This run uses the ASAP7 PDK with modified .lib files. The gates' delay, capacitance and power values were changed, so the results differ from those of the original ASAP7. The other PDK files (.lef, .gds, wire RC) are unchanged.

--- src/rtl/mux_tree_pkg.sv ---
// Shared constants and elaboration helpers for the pipelined N:1 mux tree.
package mux_tree_pkg;

    localparam logic MODE_MANUAL = 1'b0;
    localparam logic MODE_SCAN   = 1'b1;

    function automatic bit is_pow2(input int n);
        return (n >= 2) && ((n & (n - 1)) == 0);
    endfunction

endpackage

--- src/rtl/mux_tree_stage.sv ---
// One registered 2:1 reduction level: halves the word count using select bit LEVEL
// and carries the full select and valid bit forward.
module mux_tree_stage
    import mux_tree_pkg::*;
#(
    parameter int WIDTH = 1,
    parameter int N_IN  = 8,
    parameter int SEL_W = 3,
    parameter int LEVEL = 0
) (
    input  logic                        clk,
    input  logic                        rst,
    input  logic                        en,
    input  logic                        in_valid,
    input  logic [SEL_W-1:0]            in_sel,
    input  logic [N_IN*WIDTH-1:0]       in_data,
    output logic                        out_valid,
    output logic [SEL_W-1:0]            out_sel,
    output logic [(N_IN/2)*WIDTH-1:0]   out_data
);

    localparam int N_OUT = N_IN / 2;

    logic [N_OUT*WIDTH-1:0] reduced;

    // NOTE: default first so every bit is assigned on every path and no latch is inferred.
    always_comb begin
        reduced = '0;
        for (int j = 0; j < N_OUT; j++) begin
            reduced[j*WIDTH +: WIDTH] = in_sel[LEVEL] ? in_data[(2*j+1)*WIDTH +: WIDTH]
                                                      : in_data[(2*j)*WIDTH +: WIDTH];
        end
    end

    // NOTE: non-blocking assignments so every stage samples its neighbour's pre-edge value.
    // Data/sel only move on a valid sample, so bubbles leave the last result visible.
    always_ff @(posedge clk) begin
        if (rst) begin
            out_valid <= 1'b0;
            out_sel   <= '0;
            out_data  <= '0;
        end else if (en) begin
            out_valid <= in_valid;
            if (in_valid) begin
                out_sel  <= in_sel;
                out_data <= reduced;
            end
        end
    end

endmodule

--- src/rtl/mux_tree_pipe.sv ---
// Pipelined N:1 mux tree: entry select (manual or round-robin scan), scan counter,
// and one registered reduction stage per select bit.
module mux_tree_pipe
    import mux_tree_pkg::*;
#(
    parameter int WIDTH    = 1,
    parameter int CHANNELS = 8,
    parameter int SEL_W    = $clog2(CHANNELS)
) (
    input  logic                      clk,
    input  logic                      rst,
    input  logic                      en,
    input  logic                      in_valid,
    input  logic                      mode,
    input  logic [SEL_W-1:0]          sel,
    input  logic                      scan_clr,
    input  logic [CHANNELS*WIDTH-1:0] data_in,
    output logic                      out_valid,
    output logic [WIDTH-1:0]          out_data,
    output logic [SEL_W-1:0]          out_sel,
    output logic [SEL_W-1:0]          scan_idx
);

    if (!is_pow2(CHANNELS)) begin : g_bad_channels
        $error("mux_tree_pipe: CHANNELS must be a power of two and >= 2");
    end
    if (SEL_W != $clog2(CHANNELS)) begin : g_bad_sel_w
        $error("mux_tree_pipe: SEL_W is derived from CHANNELS and must not be overridden");
    end

    logic [SEL_W-1:0] scan_cnt;
    logic [SEL_W-1:0] eff_sel;

    // The entering sample sees the pre-clear count even when scan_clr is asserted.
    assign eff_sel  = (mode == MODE_SCAN) ? scan_cnt : sel;
    assign scan_idx = scan_cnt;

    // Clear wins over advance and ignores en; the power-of-two width makes +1 wrap naturally.
    always_ff @(posedge clk) begin
        if (rst || scan_clr) begin
            scan_cnt <= '0;
        end else if (en && in_valid && (mode == MODE_SCAN)) begin
            scan_cnt <= scan_cnt + 1'b1;
        end
    end

    for (genvar k = 0; k < SEL_W; k++) begin : g_lvl
        localparam int N_IN = CHANNELS >> k;

        logic                      v;
        logic [SEL_W-1:0]          s;
        logic [(N_IN/2)*WIDTH-1:0] d;

        if (k == 0) begin : g_entry
            mux_tree_stage #(
                .WIDTH (WIDTH),
                .N_IN  (N_IN),
                .SEL_W (SEL_W),
                .LEVEL (k)
            ) u_stage (
                .clk       (clk),
                .rst       (rst),
                .en        (en),
                .in_valid  (in_valid),
                .in_sel    (eff_sel),
                .in_data   (data_in),
                .out_valid (v),
                .out_sel   (s),
                .out_data  (d)
            );
        end else begin : g_inner
            mux_tree_stage #(
                .WIDTH (WIDTH),
                .N_IN  (N_IN),
                .SEL_W (SEL_W),
                .LEVEL (k)
            ) u_stage (
                .clk       (clk),
                .rst       (rst),
                .en        (en),
                .in_valid  (g_lvl[k-1].v),
                .in_sel    (g_lvl[k-1].s),
                .in_data   (g_lvl[k-1].d),
                .out_valid (v),
                .out_sel   (s),
                .out_data  (d)
            );
        end
    end

    assign out_valid = g_lvl[SEL_W-1].v;
    assign out_sel   = g_lvl[SEL_W-1].s;
    assign out_data  = g_lvl[SEL_W-1].d;

endmodule

--- config.mk ---
export PLATFORM = asap7
export DESIGN_NAME = mux_tree_pipe
export DESIGN_NICKNAME = d
export VERILOG_FILES = /design/src/rtl/mux_tree_pkg.sv /design/src/rtl/mux_tree_stage.sv /design/src/rtl/mux_tree_pipe.sv
export SDC_FILE = /design/constraint.sdc
export NUM_CORES = 1
export LEC_CHECK = 0
export BC_NLDM_LIB_FILES = /design/modified/asap7sc7p5t_AO_RVT_FF_nldm_211120.lib /design/modified/asap7sc7p5t_INVBUF_RVT_FF_nldm_220122.lib /design/modified/asap7sc7p5t_OA_RVT_FF_nldm_211120.lib /design/modified/asap7sc7p5t_SIMPLE_RVT_FF_nldm_211120.lib /design/modified/asap7sc7p5t_SEQ_RVT_FF_nldm_220123.lib
export BUFFER_PORTS_ARGS = -buffer_cell BUFx2_ASAP7_75t_R
export CAP_MARGIN = 20
export CORE_ASPECT_RATIO = 1.1
export CORE_MARGIN = 1.5
export CORE_UTILIZATION = 53
export CORNER = BC
export CTS_CLUSTER_DIAMETER = 5
export DETAILED_ROUTE_END_ITERATION = 12
export GPL_TIMING_DRIVEN = 0
export PLACE_DENSITY = 0.81
export REMOVE_ABC_BUFFERS = 1
export SYNTH_ARGS = -nofsm -noshare
export SYNTH_HDL_FRONTEND = slang
export SYNTH_SLANG_ARGS = --single-unit
--- constraint.sdc ---
# times in ps, capacitances in fF
create_clock -name clk -period 100 [get_ports clk]
set_input_delay 15 -clock clk [delete_from_list [all_inputs] [get_ports clk]]
set_output_delay 15 -clock clk [all_outputs]
set_load 5 [all_outputs]
--- asap7_excerpts/config.mk ---
# Excerpt of asap7/config.mk
# A value set with ?= is a default, which the design's own settings replace.
export DONT_USE_CELLS          = *x1p*_ASAP7* *xp*_ASAP7*
export DONT_USE_CELLS          += SDF* ICG*
export IO_PLACER_H             ?= M4
export IO_PLACER_V             ?= M5
export MIN_ROUTING_LAYER       ?= M2
export MIN_CLK_ROUTING_LAYER   ?= M4
export MAX_ROUTING_LAYER       ?= M7
--- asap7_excerpts/tech.lef ---
# Excerpt of asap7/lef/asap7_tech_1x_201209.lef
LAYER M1
  TYPE ROUTING ;
  DIRECTION VERTICAL ;
  PITCH 0.036 ;
  WIDTH 0.018 ;
END M1
LAYER M2
  TYPE ROUTING ;
  DIRECTION HORIZONTAL ;
  WIDTH 0.018 ;
  PITCH 0.045 0.036 ;
END M2
LAYER M3
  TYPE ROUTING ;
  DIRECTION VERTICAL ;
  PITCH 0.036 ;
  WIDTH 0.018 ;
END M3
LAYER M4
  TYPE ROUTING ;
  DIRECTION HORIZONTAL ;
  PITCH 0.048 ;
  WIDTH 0.024 ;
END M4
LAYER M5
  TYPE ROUTING ;
  DIRECTION VERTICAL ;
  PITCH 0.048 ;
  WIDTH 0.024 ;
END M5
LAYER M6
  TYPE ROUTING ;
  DIRECTION HORIZONTAL ;
  PITCH 0.064 ;
  WIDTH 0.032 ;
END M6
LAYER M7
  TYPE ROUTING ;
  DIRECTION VERTICAL ;
  PITCH 0.064 ;
  WIDTH 0.032 ;
  TYPE ROUTING ;
  DIRECTION VERTICAL ;
END M7
# Excerpt of asap7/lef/asap7sc7p5t_28_R_1x_220121a.lef
SITE asap7sc7p5t
  CLASS CORE ;
  SIZE 0.054 BY 0.270 ;
END asap7sc7p5t
--- asap7_excerpts/setRC.tcl ---
# Excerpt of asap7/setRC.tcl
# Resistance in kohm and capacitance in fF, per um of wire. Final timing uses extracted values instead.
set_layer_rc -layer M2 -resistance 4.62311E-02 -capacitance 1.84542E-01
set_layer_rc -layer M3 -resistance 3.63251E-02 -capacitance 1.53955E-01
set_layer_rc -layer M4 -resistance 2.03083E-02 -capacitance 1.89434E-01
set_layer_rc -layer M5 -resistance 1.93005E-02 -capacitance 1.71593E-01
set_layer_rc -layer M6 -resistance 1.18619E-02 -capacitance 1.76146E-01
set_layer_rc -layer M7 -resistance 1.25311E-02 -capacitance 1.47030E-01
set_wire_rc -signal -resistance 3.23151E-02 -capacitance 1.73323E-01
set_wire_rc -clock -resistance 5.13971E-02 -capacitance 1.44549E-01
--- asap7_excerpts/modified/cells.lib ---
/* modified .lib (not the original values) */
/* An excerpt, not the whole library; the values are the modified ones that the flow read. Cells:
   for some kinds of gate, the type with the most total area after synthesis of run 1. Some cells of
   the worst setup path after layout of run 1 are included. Some of that path's arcs have their
   delay table, with only the index points near the path's slews and loads. The other tables are
   samples, cut to their first index points. Units and nominal conditions, the same in each file,
   are given once. Everything else is left out. */
/* /design/modified/asap7sc7p5t_AO_RVT_FF_nldm_211120.lib (modified) */
library (asap7sc7p5t_AO_RVT_FF_nldm_211120) {
  delay_model : table_lookup;
  capacitive_load_unit (1,ff);
  leakage_power_unit : "1pW";
  time_unit : "1ps";
  voltage_unit : "1V";
  input_threshold_pct_fall : 50;
  input_threshold_pct_rise : 50;
  nom_voltage : 0.77;
  output_threshold_pct_fall : 50;
  output_threshold_pct_rise : 50;
  slew_lower_threshold_pct_fall : 10;
  slew_lower_threshold_pct_rise : 10;
  slew_upper_threshold_pct_fall : 90;
  slew_upper_threshold_pct_rise : 90;
  lu_table_template (delay_template_7x7_x1) {
    variable_1 : input_net_transition;
    variable_2 : total_output_net_capacitance;
  }
  cell (AOI211x1_ASAP7_75t_R) {
    area : 0.17496;
    leakage_power () {
      value : 64.7237;
    }
    pin (Y) {
      direction : output;
      function : "(!A1 * !B * !C) + (!A2 * !B * !C)";
      max_capacitance : 46.08;
      timing () {
        related_pin : "A1";
        timing_sense : negative_unate;
        timing_type : combinational;
        cell_rise (delay_template_7x7_x1) {
          index_1 ("5, 10, 20");
          index_2 ("0.72, 1.44");
          values ( \
            "7.89385, 10.1533", \
            "8.75547, 11.0253", \
            "10.027, 12.4628" \
          );
        }
      }
    }
    pin (A1) {
      direction : input;
      capacitance : 0.869981;
    }
    pin (A2) {
      direction : input;
      capacitance : 0.94715;
    }
    pin (B) {
      direction : input;
      capacitance : 0.926319;
    }
    pin (C) {
      direction : input;
      capacitance : 1.0067;
    }
  }
}
/* /design/modified/asap7sc7p5t_INVBUF_RVT_FF_nldm_220122.lib (modified) */
library (asap7sc7p5t_INVBUF_RVT_FF_nldm_211120) {
  lu_table_template (delay_template_7x7_x1) {
    variable_1 : input_net_transition;
    variable_2 : total_output_net_capacitance;
  }
  power_lut_template (power_template_7x7_x1) {
    variable_1 : input_transition_time;
    variable_2 : total_output_net_capacitance;
  }
  cell (BUFx6f_ASAP7_75t_R) {
    area : 0.1458;
    leakage_power () {
      value : 273.977;
    }
    pin (Y) {
      direction : output;
      function : "A";
      max_capacitance : 184.32;
      timing () {
        related_pin : "A";
        timing_sense : positive_unate;
        timing_type : combinational;
        cell_fall (delay_template_7x7_x1) {
          index_1 ("5, 10");
          index_2 ("2.88, 5.76");
          values ( \
            "13.7613, 15.6857", \
            "15.7708, 17.6812" \
          );
        }
      }
    }
    pin (A) {
      direction : input;
      capacitance : 0.91988;
    }
  }
  cell (INVx1_ASAP7_75t_R) {
    area : 0.04374;
    leakage_power () {
      value : 42.4011;
    }
    pin (Y) {
      direction : output;
      function : "!A";
      max_capacitance : 46.08;
      internal_power () {
        related_pin : "A";
        rise_power (power_template_7x7_x1) {
          index_1 ("5, 10, 20");
          index_2 ("0.72, 1.44, 2.88");
          values ( \
            "0.088985, 0.0916463, 0.09383", \
            "0.0856773, 0.087279, 0.0889", \
            "0.0868327, 0.0874585, 0.0879806" \
          );
        }
      }
    }
    pin (A) {
      direction : input;
      capacitance : 0.464927;
    }
  }
  cell (INVx2_ASAP7_75t_R) {
    area : 0.05832;
    pin (Y) {
      direction : output;
      function : "!A";
      max_capacitance : 92.16;
      timing () {
        related_pin : "A";
        timing_sense : negative_unate;
        timing_type : combinational;
        cell_fall (delay_template_7x7_x1) {
          index_1 ("20, 40");
          index_2 ("1.44, 2.88");
          values ( \
            "4.77893, 6.69504", \
            "5.99741, 8.5869" \
          );
        }
      }
    }
    pin (A) {
      direction : input;
      capacitance : 0.897906;
    }
  }
}
/* /design/modified/asap7sc7p5t_OA_RVT_FF_nldm_211120.lib (modified) */
library (asap7sc7p5t_OA_RVT_FF_nldm_211120) {
  lu_table_template (delay_template_7x7_x1) {
    variable_1 : input_net_transition;
    variable_2 : total_output_net_capacitance;
  }
  power_lut_template (power_template_7x7_x1) {
    variable_1 : input_transition_time;
    variable_2 : total_output_net_capacitance;
  }
  cell (OA211x2_ASAP7_75t_R) {
    area : 0.11664;
    leakage_power () {
      value : 142.831;
    }
    pin (Y) {
      direction : output;
      function : "(A1 * B * C) + (A2 * B * C)";
      max_capacitance : 92.16;
      timing () {
        related_pin : "A1";
        timing_sense : positive_unate;
        timing_type : combinational;
        cell_rise (delay_template_7x7_x1) {
          index_1 ("5, 10, 20");
          index_2 ("1.44, 2.88, 5.76");
          values ( \
            "15.4872, 17.7948, 21.6061", \
            "16.623, 18.854, 22.6836", \
            "18.8097, 21.0949, 24.9101" \
          );
        }
      }
      internal_power () {
        related_pin : "C";
        when : "(!A1 * A2 * B)";
        rise_power (power_template_7x7_x1) {
          index_1 ("5, 10");
          index_2 ("1.44, 2.88, 5.76");
          values ( \
            "0.198334, 0.203519, 0.211499", \
            "0.196495, 0.201504, 0.209553" \
          );
        }
      }
    }
    pin (A1) {
      direction : input;
      capacitance : 0.524931;
    }
    pin (A2) {
      direction : input;
      capacitance : 0.553306;
    }
    pin (B) {
      direction : input;
      capacitance : 0.423906;
    }
    pin (C) {
      direction : input;
      capacitance : 0.433843;
    }
  }
}
/* /design/modified/asap7sc7p5t_SIMPLE_RVT_FF_nldm_211120.lib (modified) */
library (asap7sc7p5t_SIMPLE_RVT_FF_nldm_250407) {
  lu_table_template (delay_template_7x7) {
    variable_1 : input_net_transition;
    variable_2 : total_output_net_capacitance;
  }
  cell (AND2x2_ASAP7_75t_R) {
    area : 0.08748;
    cell_leakage_power : 117.892;
    leakage_power () {
      value : 117.892;
    }
    pin (Y) {
      direction : output;
      function : "(A * B)";
      max_capacitance : 92.16;
      timing () {
        related_pin : "A";
        timing_sense : positive_unate;
        timing_type : combinational;
        cell_rise (delay_template_7x7) {
          index_1 ("5, 10, 20");
          index_2 ("1.44, 2.88, 5.76");
          values ( \
            "9.23567, 10.8171, 13.5451", \
            "9.85213, 11.432, 14.1564", \
            "10.9523, 12.5406, 15.273" \
          );
        }
      }
    }
    pin (A) {
      direction : input;
      capacitance : 0.571182;
    }
    pin (B) {
      direction : input;
      capacitance : 0.582781;
    }
  }
  cell (NAND2x1_ASAP7_75t_R) {
    area : 0.08748;
    cell_leakage_power : 89.0878;
    leakage_power () {
      value : 89.0878;
    }
    pin (Y) {
      direction : output;
      function : "(!A) + (!B)";
      max_capacitance : 46.08;
      timing () {
        related_pin : "A";
        timing_sense : negative_unate;
        timing_type : combinational;
        cell_rise (delay_template_7x7) {
          index_1 ("5, 10");
          index_2 ("0.72, 1.44, 2.88");
          values ( \
            "5.11826, 6.43975, 9.00854", \
            "6.20003, 7.52941, 10.1157" \
          );
        }
      }
    }
    pin (A) {
      direction : input;
      capacitance : 0.949502;
    }
    pin (B) {
      direction : input;
      capacitance : 0.950884;
    }
  }
  cell (NOR2x1_ASAP7_75t_R) {
    area : 0.08748;
    cell_leakage_power : 77.0665;
    leakage_power () {
      value : 77.0665;
    }
    pin (Y) {
      direction : output;
      function : "(!A * !B)";
      max_capacitance : 46.08;
      timing () {
        related_pin : "A";
        timing_sense : negative_unate;
        timing_type : combinational;
        cell_rise (delay_template_7x7) {
          index_1 ("5, 10");
          index_2 ("0.72, 1.44");
          values ( \
            "7.13901, 9.12662", \
            "8.42133, 10.4724" \
          );
        }
      }
    }
    pin (A) {
      direction : input;
      capacitance : 1.14391;
    }
    pin (B) {
      direction : input;
      capacitance : 1.1594;
    }
  }
  cell (OR2x2_ASAP7_75t_R) {
    area : 0.08748;
    cell_leakage_power : 196.51;
    leakage_power () {
      value : 196.51;
    }
    pin (Y) {
      direction : output;
      function : "(A) + (B)";
      max_capacitance : 92.16;
      timing () {
        related_pin : "A";
        timing_sense : positive_unate;
        timing_type : combinational;
        cell_rise (delay_template_7x7) {
          index_1 ("5, 10, 20");
          index_2 ("1.44, 2.88");
          values ( \
            "10.1414, 11.8137", \
            "11.2495, 12.9175", \
            "13.338, 15.0059" \
          );
        }
      }
    }
    pin (A) {
      direction : input;
      capacitance : 0.447813;
    }
    pin (B) {
      direction : input;
      capacitance : 0.446193;
    }
  }
  cell (XNOR2x1_ASAP7_75t_R) {
    area : 0.17496;
    cell_leakage_power : 157.789;
    leakage_power () {
      value : 157.789;
    }
    pin (Y) {
      direction : output;
      function : "(A * B) + (!A * !B)";
      max_capacitance : 46.08;
      timing () {
        related_pin : "A";
        timing_sense : non_unate;
        timing_type : combinational;
        cell_rise (delay_template_7x7) {
          index_1 ("5, 10, 20");
          index_2 ("0.72, 1.44");
          values ( \
            "8.22887, 10.4277", \
            "9.96952, 12.1269", \
            "12.7179, 15.3924" \
          );
        }
      }
    }
    pin (A) {
      direction : input;
      capacitance : 1.39541;
    }
    pin (B) {
      direction : input;
      capacitance : 1.41037;
    }
  }
}
/* /design/modified/asap7sc7p5t_SEQ_RVT_FF_nldm_220123.lib (modified) */
library (asap7sc7p5t_SEQ_RVT_FF_nldm_220123) {
  lu_table_template (delay_template_7x7) {
    variable_1 : input_net_transition;
    variable_2 : total_output_net_capacitance;
  }
  power_lut_template (passive_power_template_7x1) {
    variable_1 : input_transition_time;
  }
  cell (DFFHQNx1_ASAP7_75t_R) {
    area : 0.2916;
    leakage_power () {
      value : 256.187;
    }
    pin (QN) {
      direction : output;
      function : "IQN";
      max_capacitance : 46.08;
      timing () {
        related_pin : "CLK";
        timing_sense : non_unate;
        timing_type : rising_edge;
        cell_rise (delay_template_7x7) {
          index_1 ("10, 20, 40");
          index_2 ("0.72, 1.44, 2.88");
          values ( \
            "32.8549, 35.9159, 40.9871", \
            "35.2393, 38.3392, 43.4038", \
            "38.6857, 41.7913, 46.8541" \
          );
        }
      }
    }
    pin (CLK) {
      direction : input;
      capacitance : 0.381067;
      internal_power () {
        when : "(!D * !QN)";
        fall_power (passive_power_template_7x1) {
          index_1 ("5, 10");
          values ( \
            "0.496358, 0.492351" \
          );
        }
      }
    }
    pin (D) {
      direction : input;
      capacitance : 0.453585;
    }
    ff (IQN,IQNN) {
      clocked_on : "CLK";
      next_state : "!D";
    }
  }
}
(results with the modified .lib)
The excerpt's cells in the synthesized netlist of run 1

Instances and area:

| cell type                    | number | area of all instances (um2) |
|---|---|---|
| DFFHQNx1                     | 22     | 6.415 |
| OA211x2                      | 16     | 1.866 |
| INVx1                        | 17     | 0.744 |
| AOI211x1                     | 4      | 0.700 |
| NAND2x1                      | 8      | 0.700 |
| OR2x2                        | 7      | 0.612 |
| NOR2x1                       | 5      | 0.437 |
| AND2x2                       | 4      | 0.350 |
| BUFx6f                       | 2      | 0.292 |
| XNOR2x1                      | 1      | 0.175 |
| types not in the excerpt (9) | 25     | 2.508 |
| total                        | 111    | 14.799 |

Cell delays on the worst setup path of the routed design of run 1

Extracted parasitics: loads include the wires, and delays are computed at the effective capacitance, not at the whole load.

Kind: register to output
Launch clock arrival: 36.9 ps

Arcs:

| cell type | timing arc | transitions  | wire delay to the input (ps) | slew at the input (ps) | load (fF) | cell delay (ps) | output arrival (ps) |
|---|---|---|---|---|---|---|---|
| DFFHQNx1  | CLK -> QN  | rise -> rise | 0.0                          | 24.6                   | 2.12      | 41.4            | 78.2 |
| INVx2     | A -> Y     | rise -> fall | 0.4                          | 20.2                   | 1.82      | 5.2             | 83.9 |
| BUFx6f    | A -> Y     | fall -> fall | 0.2                          | 6.5                    | 5.35      | 15.7            | 99.7 |

Arrival: 100.4 ps
Data required time: 85.0 ps
Slack: -15.4 ps

(results with the modified .lib)
==> results of run 1 <==
==> area by class of cell <==
class                      instances  area [um2]
inverter                          17       0.773
tap                               40        1.17
fill                             130        7.32
clock buffer                       3       0.219
sequential                        22        6.42
multi-input combinational         69        7.38
timing repair buffer              42        3.85
==> registers in the layout, summed over array words and instances (netlist names) <==
name and cells:
g_lvl.g_entry.u_stage.out_sel 3, g_lvl.g_inner.u_stage.out_valid 2, g_lvl.g_entry.u_stage.out_valid 1, g_lvl.g_inner.u_stage.out_sel 6
g_lvl.g_inner.u_stage.out_data 3, scan_idx 3, g_lvl.g_entry.u_stage.out_data 4
==> report_power, final <==
part / internal (mW) / total (mW) / switching, mW
Sequential: 0.236 / 0.245 / 0.00833
Combinational: 0.0404 / 0.0841 / 0.0437
Clock: 0.0348 / 0.110 / 0.0747
Total: 0.312 / 0.438 / 0.127
==> timing repair <==
item	in CTS	in global routing
setup buffers	12	2
gates resized for setup	27	1
endpoints found under the setup margin	8	16
hold buffers	4	0
pin swaps	0	1
endpoints found under the hold margin	7	0
==> cell families (layout without fill, tap and decap cells) <==
family / after synthesis / after routing / synth area share [%]
AOI/OAI and AO/OA: 34 / 34 / 26.9
buffers and inverters: 20 / 62 / 7.59
and+or+nand+nor: 34 / 34 / 21.0
xor gates and xnor gates: 1 / 1 / 1.18
DFF: 22 / 22 / 43.3
==> metal layers <==
metal / GRT usage (%) / vias to the layer above
M1: - / 463
M6: 0 / 0
M4: 2.62 / 10
M5: 1.83 / 0
M7: 0 / -
M2: 10.1 / 555
M3: 11.3 / 64
==> stage by stage <==
stage / area (um2) / cells / hold WS [ps] / total power, mW / TNS (ps)
6_report: 19.8 / 193 / 2.24 / 0.438 / -141
5_1_grt: 19.8 / 193 / 1.61 / 0.453 / -194
4_1_cts: 19.6 / 191 / 1.58 / 0.439 / -118
3_5_place_dp: 17.3 / 172 / 34.5 / 0.327 / -201
3_3_place_gp: 17.3 / 172 / 34.2 / 0.326 / -194
2_1_floorplan: 14.4 / 108 / 9.75 / 0.300 / -29.5
==> synth_stat cells (2+ instances only) <==
| cell | n | area [um2] |
|---|---|---|
| AND2x2 | 4 | 0.350 |
| AND3x1 | 2 | 0.175 |
| AO21x1 | 6 | 0.525 |
| AOI211x1 | 4 | 0.700 |
| AOI21x1 | 4 | 0.467 |
| BUFx6f | 2 | 0.292 |
| DFFHQNx1 | 22 | 6.42 |
| INVx1 | 17 | 0.744 |
| NAND2x1 | 8 | 0.700 |
| NOR2x1 | 5 | 0.437 |
| OA211x2 | 16 | 1.87 |
| OA21x2 | 3 | 0.306 |
| OR2x2 | 7 | 0.612 |
| OR3x1 | 2 | 0.175 |
| OR4x1 | 5 | 0.510 |
==> cells in the final DEF (no fill, tap or decap), types with 5 or more instances in the layout <==
master,instances
OA211x2,16
INVx1,15
BUFx2,23
OR4x1,5
BUFx3,14
NAND2x1,8
OR2x2,7
DFFHQNx1,22
BUFx6f,8
AO21x1,6
==> critical path: stages (launching register included) <==
cell      delay [ps]
DFFHQNx1          41
INVx2              5
BUFx6f            16
==> worst max path at each step <==
stage          cells after the start        start  slack (ps)                              endpoint
6_report                           2  scan_idx[0]         -15                           scan_idx[0]
3_5_place_dp                       5           en         -35                           scan_idx[2]
5_1_grt                            2  scan_idx[0]         -19                           scan_idx[0]
4_1_cts                            2  scan_idx[0]         -13                           scan_idx[0]
2_1_floorplan                      4  scan_idx[0]          -7  g_lvl[0].g_entry.u_stage.out_data[0]
3_3_place_gp                       5           en         -34                           scan_idx[2]
==> out/qor.csv, run 1 <==
metric;value;unit
grt_max_degree;18;
ys_ff_latch;22;
syn_area;14.8;um2
m2_length;97;um
arrival;100;ps
worst_slew_pin_slew;57.8;ps
place.gp.congestion;0.527;
via_per_inst;5.66;
clock_latency;37;ps
numPortBuffers;24;
ys_warn_count;1;
wl_m3;142;um
core-area;27.1;um2
track_usage;5.30;%
cts.htree.levels;1;
place_hpwl;196;um
max_freq;8.67;GHz
async_reset_ff_share;0;%
grt_pass1_wl;483;um
period_minus_slack;115;ps
peakVddDrop;11200;uV
end_kind;output pin;
overflow;0;
drv_cap;0;
worstHoldStart;sel[2];
synthFlopType;DFFHQNx1;
cts_buffers;3;
cp.required;85;ps
top_layer;M5;
place_ws;-34.9;ps
route.vias.total;1092;
setup_viol;16;
cts_tree;built;
hold_depth;4;
placementRows;20;
status;complete, but fails checks;
final_hold_viol_count;0;
syn_to_final_growth;33.8;%
ant_nets;0;
wl_per_cell;1.45;um
fin_nets;172;
grt_pass1_vias;1079;
hp-class;in -> reg;
finalClockSkew;2.31;ps
rsz0062_at_grt;true;
startpoint_type;flip-flop;
drt_iter0_drc;45;
clockBufferDepth;2;
firstDrtPassIters;2;
r2r_start;scan_idx[0];
initial_utilization;54.6;%
drc;0;
period_share;115;%
die_area;68.7;um2
worst-path-max-fanout;2;
die_h;8.54;um
slew_headroom;81.9;%
setup_ws;-15.4;ps
path_clk_slew;25;ps
wirelength;279;um
diodes;0;
cts_sinks;22;
timing.reg2reg.setup_slack;-11;ps
avgSynthCellArea;0.133;um2
ys_seq_area_share;43.3;%
dr_wl_m4;32;um
num_io_pins;25;
hold_end;g_lvl[0].g_entry.u_stage.out_sel[2];
reg2reg_to;g_lvl[0].g_entry.u_stage.out_data[0];
dieWidth;8.04;um
critPathKind;reg -> out;
final_util;73.0;%
violations;negative setup slack;
power.density;22100;mW/mm2
syn_inst;111;
reg2reg_depth;5;
final_max_slew_viol_count;0;
cts_root_buffer;BUFx2;
synth_cell_type_count;19;
drive_gt1_share;51.6;%
leakage;19.1;nW
Power figures use the tool's default switching activity.
==> run 2, diff against run 1 <==
--- a/config.mk
+++ b/config.mk
@@ -14,7 +14,6 @@
 export CORNER = BC
 export CTS_CLUSTER_DIAMETER = 5
 export DETAILED_ROUTE_END_ITERATION = 12
-export GPL_TIMING_DRIVEN = 0
 export PLACE_DENSITY = 0.81
 export REMOVE_ABC_BUFFERS = 1
 export SYNTH_ARGS = -nofsm -noshare
(results with the modified .lib)
==> run 2 against run 1 <==
  * The flow still finishes with violations (negative setup slack)
  * First-iteration DRC count decreased by 62%
  * Die area unchanged
  * Worst setup slack gained 0.51 ps
  * Non-clock buffer count rose by 8
  * Design area is 4.4% higher
  * Largest power group unchanged
==> out/qor.csv, run 2 (same netlist as run 1, synthesis figures left out) <==
metric;value;unit
drt_iter0_drc;17;
cts_buffers;3;
place_area;18.1;um2
regMostFlops;g_lvl.g_inner.u_stage.out_sel;
top_regs;g_lvl.g_inner.u_stage.out_sel (6), g_lvl.g_entry.u_stage.out_data (4);
wl_m3;153;um
num_io_pins;25;
place_hpwl;218;um
reg2reg_to;scan_idx[2];
hold_ws;3.10;ps
wl_per_cell;1.46;um
power_frac_clock;24.4;%
track_usage;5.20;%
grt_pass1_wl;471;um
period_minus_slack;115;ps
clock_latency;37;ps
arrival;100;ps
numPortBuffers;24;
drv_cap;0;
crit_chain;INVx2 -> BUFx6f;
worst_slew_pin_slew;41.4;ps
status;complete, but fails checks;
overflow;0;
sw_frac_of_total;28.7;%
m2_length;100;um
cts.htree.levels;1;
power.internal;0.318;mW
diodes;0;
largest_reg_flops;6;
final_hold_viol_count;0;
firstDrtPassIters;3;
worstHoldStart;sel[2];
grt_max_degree;12;
power.density;21600;mW/mm2
die_area;68.7;um2
path_clk_slew;25;ps
layout_common_cells;BUFx2 (23), DFFHQNx1 (22), BUFx3 (19);
drive_gt1_share;54.0;%
clockBufferDepth;2;
die_h;8.54;um
setup_ws;-14.8;ps
initial_utilization;54.6;%
dr_wl_m4;27;um
sequentialPowerShare;54.8;%
cts_root_buffer;BUFx2;
leakage;20.1;nW
worst-path-max-fanout;2;
cp.required;85;ps
post_layout_nonfiller_instances;201;
hold_end;g_lvl[0].g_entry.u_stage.out_sel[2];
via_per_inst;5.69;
critPathKind;reg -> out;
final_max_slew_viol_count;0;
violations;negative setup slack;
max_freq;8.71;GHz
place_inst;179;
p_switching;0.128;mW
finalClockSkew;2.94;ps
dieWidth;8.04;um
route.vias.total;1144;
startpoint_type;flip-flop;
max_stage_delay;41;ps
comb_power_share;20.9;%
place.gp.congestion;0.522;
setup_viol;14;
slew_headroom;87.1;%
hold_depth;4;
syn_to_final_growth;39.7;%
period_share;115;%
ant_nets;0;
core-area;27.1;um2
fin_nets;180;
peakVddDrop;9590;uV
wirelength;293;um
grt_pass1_vias;1123;
final_area;20.7;um2
reg2reg_depth;4;
final_common_cell;BUFx2;
cp_slowest_cell;DFFHQNx1;
timing.reg2reg.setup_slack;-6;ps
finalPower;0.447;mW
placementRows;20;
end_kind;output pin;
drc;0;
rsz0062_at_grt;true;
r2r_start;scan_idx[0];
hp-class;in -> reg;
cts_tree;built;
cts_sinks;22;
-- run 2: layer usage --
metal | up-vias | part of all wire (%) | track usage (%)
M1 | 479 | - | -
M7 | - | 0 | 0
M3 | 57 | 52 | 11.3
M6 | 0 | 0 | 0
M2 | 598 | 34 | 9.55
M5 | 0 | 3.8 | 2.02
M4 | 10 | 9.2 | 2.45
-- run 2: worst max-delay path, delay by kind of cell, from the launching register on --
kind / cells / cell delay (ps)
buf+inv: 2 / 21
flops: 1 / 41
-- run 2: metrics by stage --
step	worst slack (ps)	util (%)	TNS (ps)
global route	-17.1	76.2	-148
global placement	-6.69	66.6	-46.1
finish	-14.8	76.2	-113
detailed placement	-7.94	66.6	-53.0
CTS	-13.4	74.4	-104
floorplan	-6.72	-	-29.5
-- run 2: how the worst max path moves through the flow --
stage / startpoint / endpoint / slack [ps] / cells past startpoint
after CTS: scan_idx[1] / scan_idx[1] / -13 / 2
after floorplan: scan_idx[0] / g_lvl[0].g_entry.u_stage.out_data[0] / -7 / 4
after global placement: en / g_lvl[0].g_entry.u_stage.out_sel[2] / -7 / 5
after global routing: scan_idx[0] / scan_idx[0] / -17 / 2
after detailed placement: en / g_lvl[0].g_entry.u_stage.out_data[0] / -8 / 5
final: scan_idx[0] / scan_idx[0] / -15 / 2
-- run 2: power groups by stage --
| stage | registers, mW | clock network, mW | logic [mW] |
|---|---|---|---|
| 3_5_place_dp | 0.254 | 0 | 0.0822 |
| 3_3_place_gp | 0.253 | 0 | 0.0807 |
| 5_1_grt | 0.245 | 0.118 | 0.0975 |
| 4_1_cts | 0.245 | 0.110 | 0.0911 |
| 6_report | 0.245 | 0.109 | 0.0932 |
| 2_1_floorplan | 0.253 | 0 | 0.0476 |
-- run 2: what timing repair did --
item,in CTS,in global routing
pin swaps,0,6
endpoints found under the setup margin,8,15
setup buffers,11,5
hold buffers,4,0
resized for setup,29,1
hold endpoints to repair,5,0
-- run 2: cell type report --
| class | count | area [um2] |
|---|---|---|
| fill | 145 | 6.44 |
| timing repair buffer | 50 | 4.72 |
| clock buffer | 3 | 0.219 |
| sequential | 22 | 6.42 |
| multi-input combinational | 69 | 7.38 |
| tap | 40 | 1.17 |
| inverter | 17 | 0.773 |
==> run 3, diff against run 2 <==
--- a/config.mk
+++ b/config.mk
@@ -10,11 +10,11 @@
 export CAP_MARGIN = 20
 export CORE_ASPECT_RATIO = 1.1
 export CORE_MARGIN = 1.5
-export CORE_UTILIZATION = 53
+export CORE_UTILIZATION = 25
 export CORNER = BC
 export CTS_CLUSTER_DIAMETER = 5
 export DETAILED_ROUTE_END_ITERATION = 12
-export PLACE_DENSITY = 0.81
+export PLACE_DENSITY = 0.57
 export REMOVE_ABC_BUFFERS = 1
 export SYNTH_ARGS = -nofsm -noshare
 export SYNTH_HDL_FRONTEND = slang
(results with the modified .lib)
==> run 3 against run 2 <==
  * The run still ends with negative setup slack unresolved
  * Sequential share of layout area is 1.9 points lower
  * Critical endpoint is now scan_idx[1]
  * Non-clock buffer count is 6 higher
  * Core utilization is 38 points lower
==> out/qor.csv, run 3 (same netlist as run 1, synthesis figures left out) <==
metric;value;unit
reg2reg_depth;5;
syn_to_final_growth;48.6;%
slew_headroom;91.1;%
die_h;11.1;um
drc;0;
reg2reg_to;g_lvl[0].g_entry.u_stage.out_data[0];
final_common_cell;BUFx2;
final_util;38.5;%
num_io_pins;25;
period_share;116;%
final_hold_viol_count;0;
finalSetupTns;-140;ps
overflow;0;
place_hpwl;239;um
startpoint_type;flip-flop;
worst_slew_pin_slew;28.4;ps
place_area;19.2;um2
setup.worst_path.start;scan_idx[1];
rsz0062_at_grt;true;
cts_buffers;3;
hold_ws;2.79;ps
violations;negative setup slack;
post_layout_nonfiller_instances;226;
firstDrtPassIters;2;
critPathKind;reg -> out;
numPortBuffers;24;
hp-class;in -> reg;
worstHoldStart;data_in[3];
dieWidth;10.3;um
timing.reg2reg.setup_slack;-7;ps
m2_length;123;um
final_max_slew_viol_count;0;
sequentialPowerShare;52.0;%
status;complete, but fails checks;
die_area;114;um2
clock_latency;38;ps
cts_tree;built;
hold_end;g_lvl[0].g_entry.u_stage.out_data[1];
drt_iter0_drc;23;
top_regs;g_lvl.g_inner.u_stage.out_sel (6), g_lvl.g_entry.u_stage.out_data (4);
track_usage;3.29;%
end_kind;output pin;
finalClockSkew;1.57;ps
max_freq;8.62;GHz
diodes;0;
path_clk_slew;27;ps
final_area;22.0;um2
leakage;20.8;nW
power_frac_clock;26.5;%
wl_m3;139;um
cp.required;85;ps
clockBufferDepth;2;
comb_power_share;21.5;%
via_per_inst;5.13;
sw_frac_of_total;30.1;%
worst-path-max-fanout;2;
arrival;101;ps
grt_max_degree;14;
r2r_start;scan_idx[0];
period_minus_slack;116;ps
core-area;57.1;um2
ant_nets;0;
route.vias.total;1160;
peakVddDrop;5110;uV
wl_per_cell;1.33;um
place_inst;202;
cts_root_buffer;BUFx2;
initial_utilization;25.9;%
placementRows;29;
wirelength;301;um
power.internal;0.329;mW
cts_sinks;22;
hold_depth;3;
p_switching;0.142;mW
largest_reg_flops;6;
drv_cap;0;
setup_ws;-16.0;ps
setup_viol;14;
drive_gt1_share;56.0;%
cts.htree.levels;1;
layout_common_cells;BUFx2 (24), DFFHQNx1 (22), BUFx3 (20);
fin_nets;186;
regMostFlops;g_lvl.g_inner.u_stage.out_sel;
power.density;21400;mW/mm2
grt_pass1_wl;504;um
place.gp.congestion;0.496;
dr_wl_m4;29;um
grt_pass1_vias;1148;
-- run 3: per-stage QoR --
step	setup slack (ps)	total power, mW
floorplan	-6.72	0.300
finish	-16.0	0.470
detailed placement	-4.65	0.344
CTS	-15.4	0.471
global route	-19.3	0.487
global placement	-3.26	0.342
-- run 3: power by group through the flow --
stage	Clock [mW]	Sequential, mW	Combinational, mW
floorplan	0	0.253	0.0476
global placement	0	0.254	0.0889
detailed placement	0	0.254	0.0900
CTS	0.126	0.245	0.0996
global route	0.134	0.245	0.107
finish	0.125	0.245	0.101
-- run 3: worst max path at each step --
stage / slack [ps] / depth (start not counted) / to
5_1_grt: -19 / 2 / out_valid
3_5_place_dp: -5 / 5 / g_lvl[0].g_entry.u_stage.out_sel[1]
6_report: -16 / 2 / scan_idx[1]
2_1_floorplan: -7 / 4 / g_lvl[0].g_entry.u_stage.out_data[0]
4_1_cts: -15 / 2 / scan_idx[1]
3_3_place_gp: -3 / 5 / g_lvl[0].g_entry.u_stage.out_sel[2]
-- run 3: routing by layer --
metal / global-route usage (%) / part of all wire, %
M2: 6.79 / 41
M3: 6.40 / 46
M4: 2.04 / 9.6
M5: 0.764 / 3.0
M6: 0 / 0
M7: 0 / 0
-- run 3: critical path: stages (launching register included) --
cell      delay [ps]
DFFHQNx1          38
INVx1              7
BUFx6f            17
-- run 3: timing repair --
item / CTS / global route
setup endpoints to repair: 8 / 14
setup buffers: 11 / 5
resized for setup: 28 / 2
hold buffers: 5 / 0
endpoints found under the hold margin: 6 / 0
-- run 3: cell type report --
cell class                 count  area, um2
clock buffer                   3      0.219
clock inverter                 1     0.0729
fill                         280       35.1
inverter                      17      0.773
multi-input combinational     69       7.38
sequential                    22       6.42
tap                           58       1.69
timing repair buffer          56       5.44
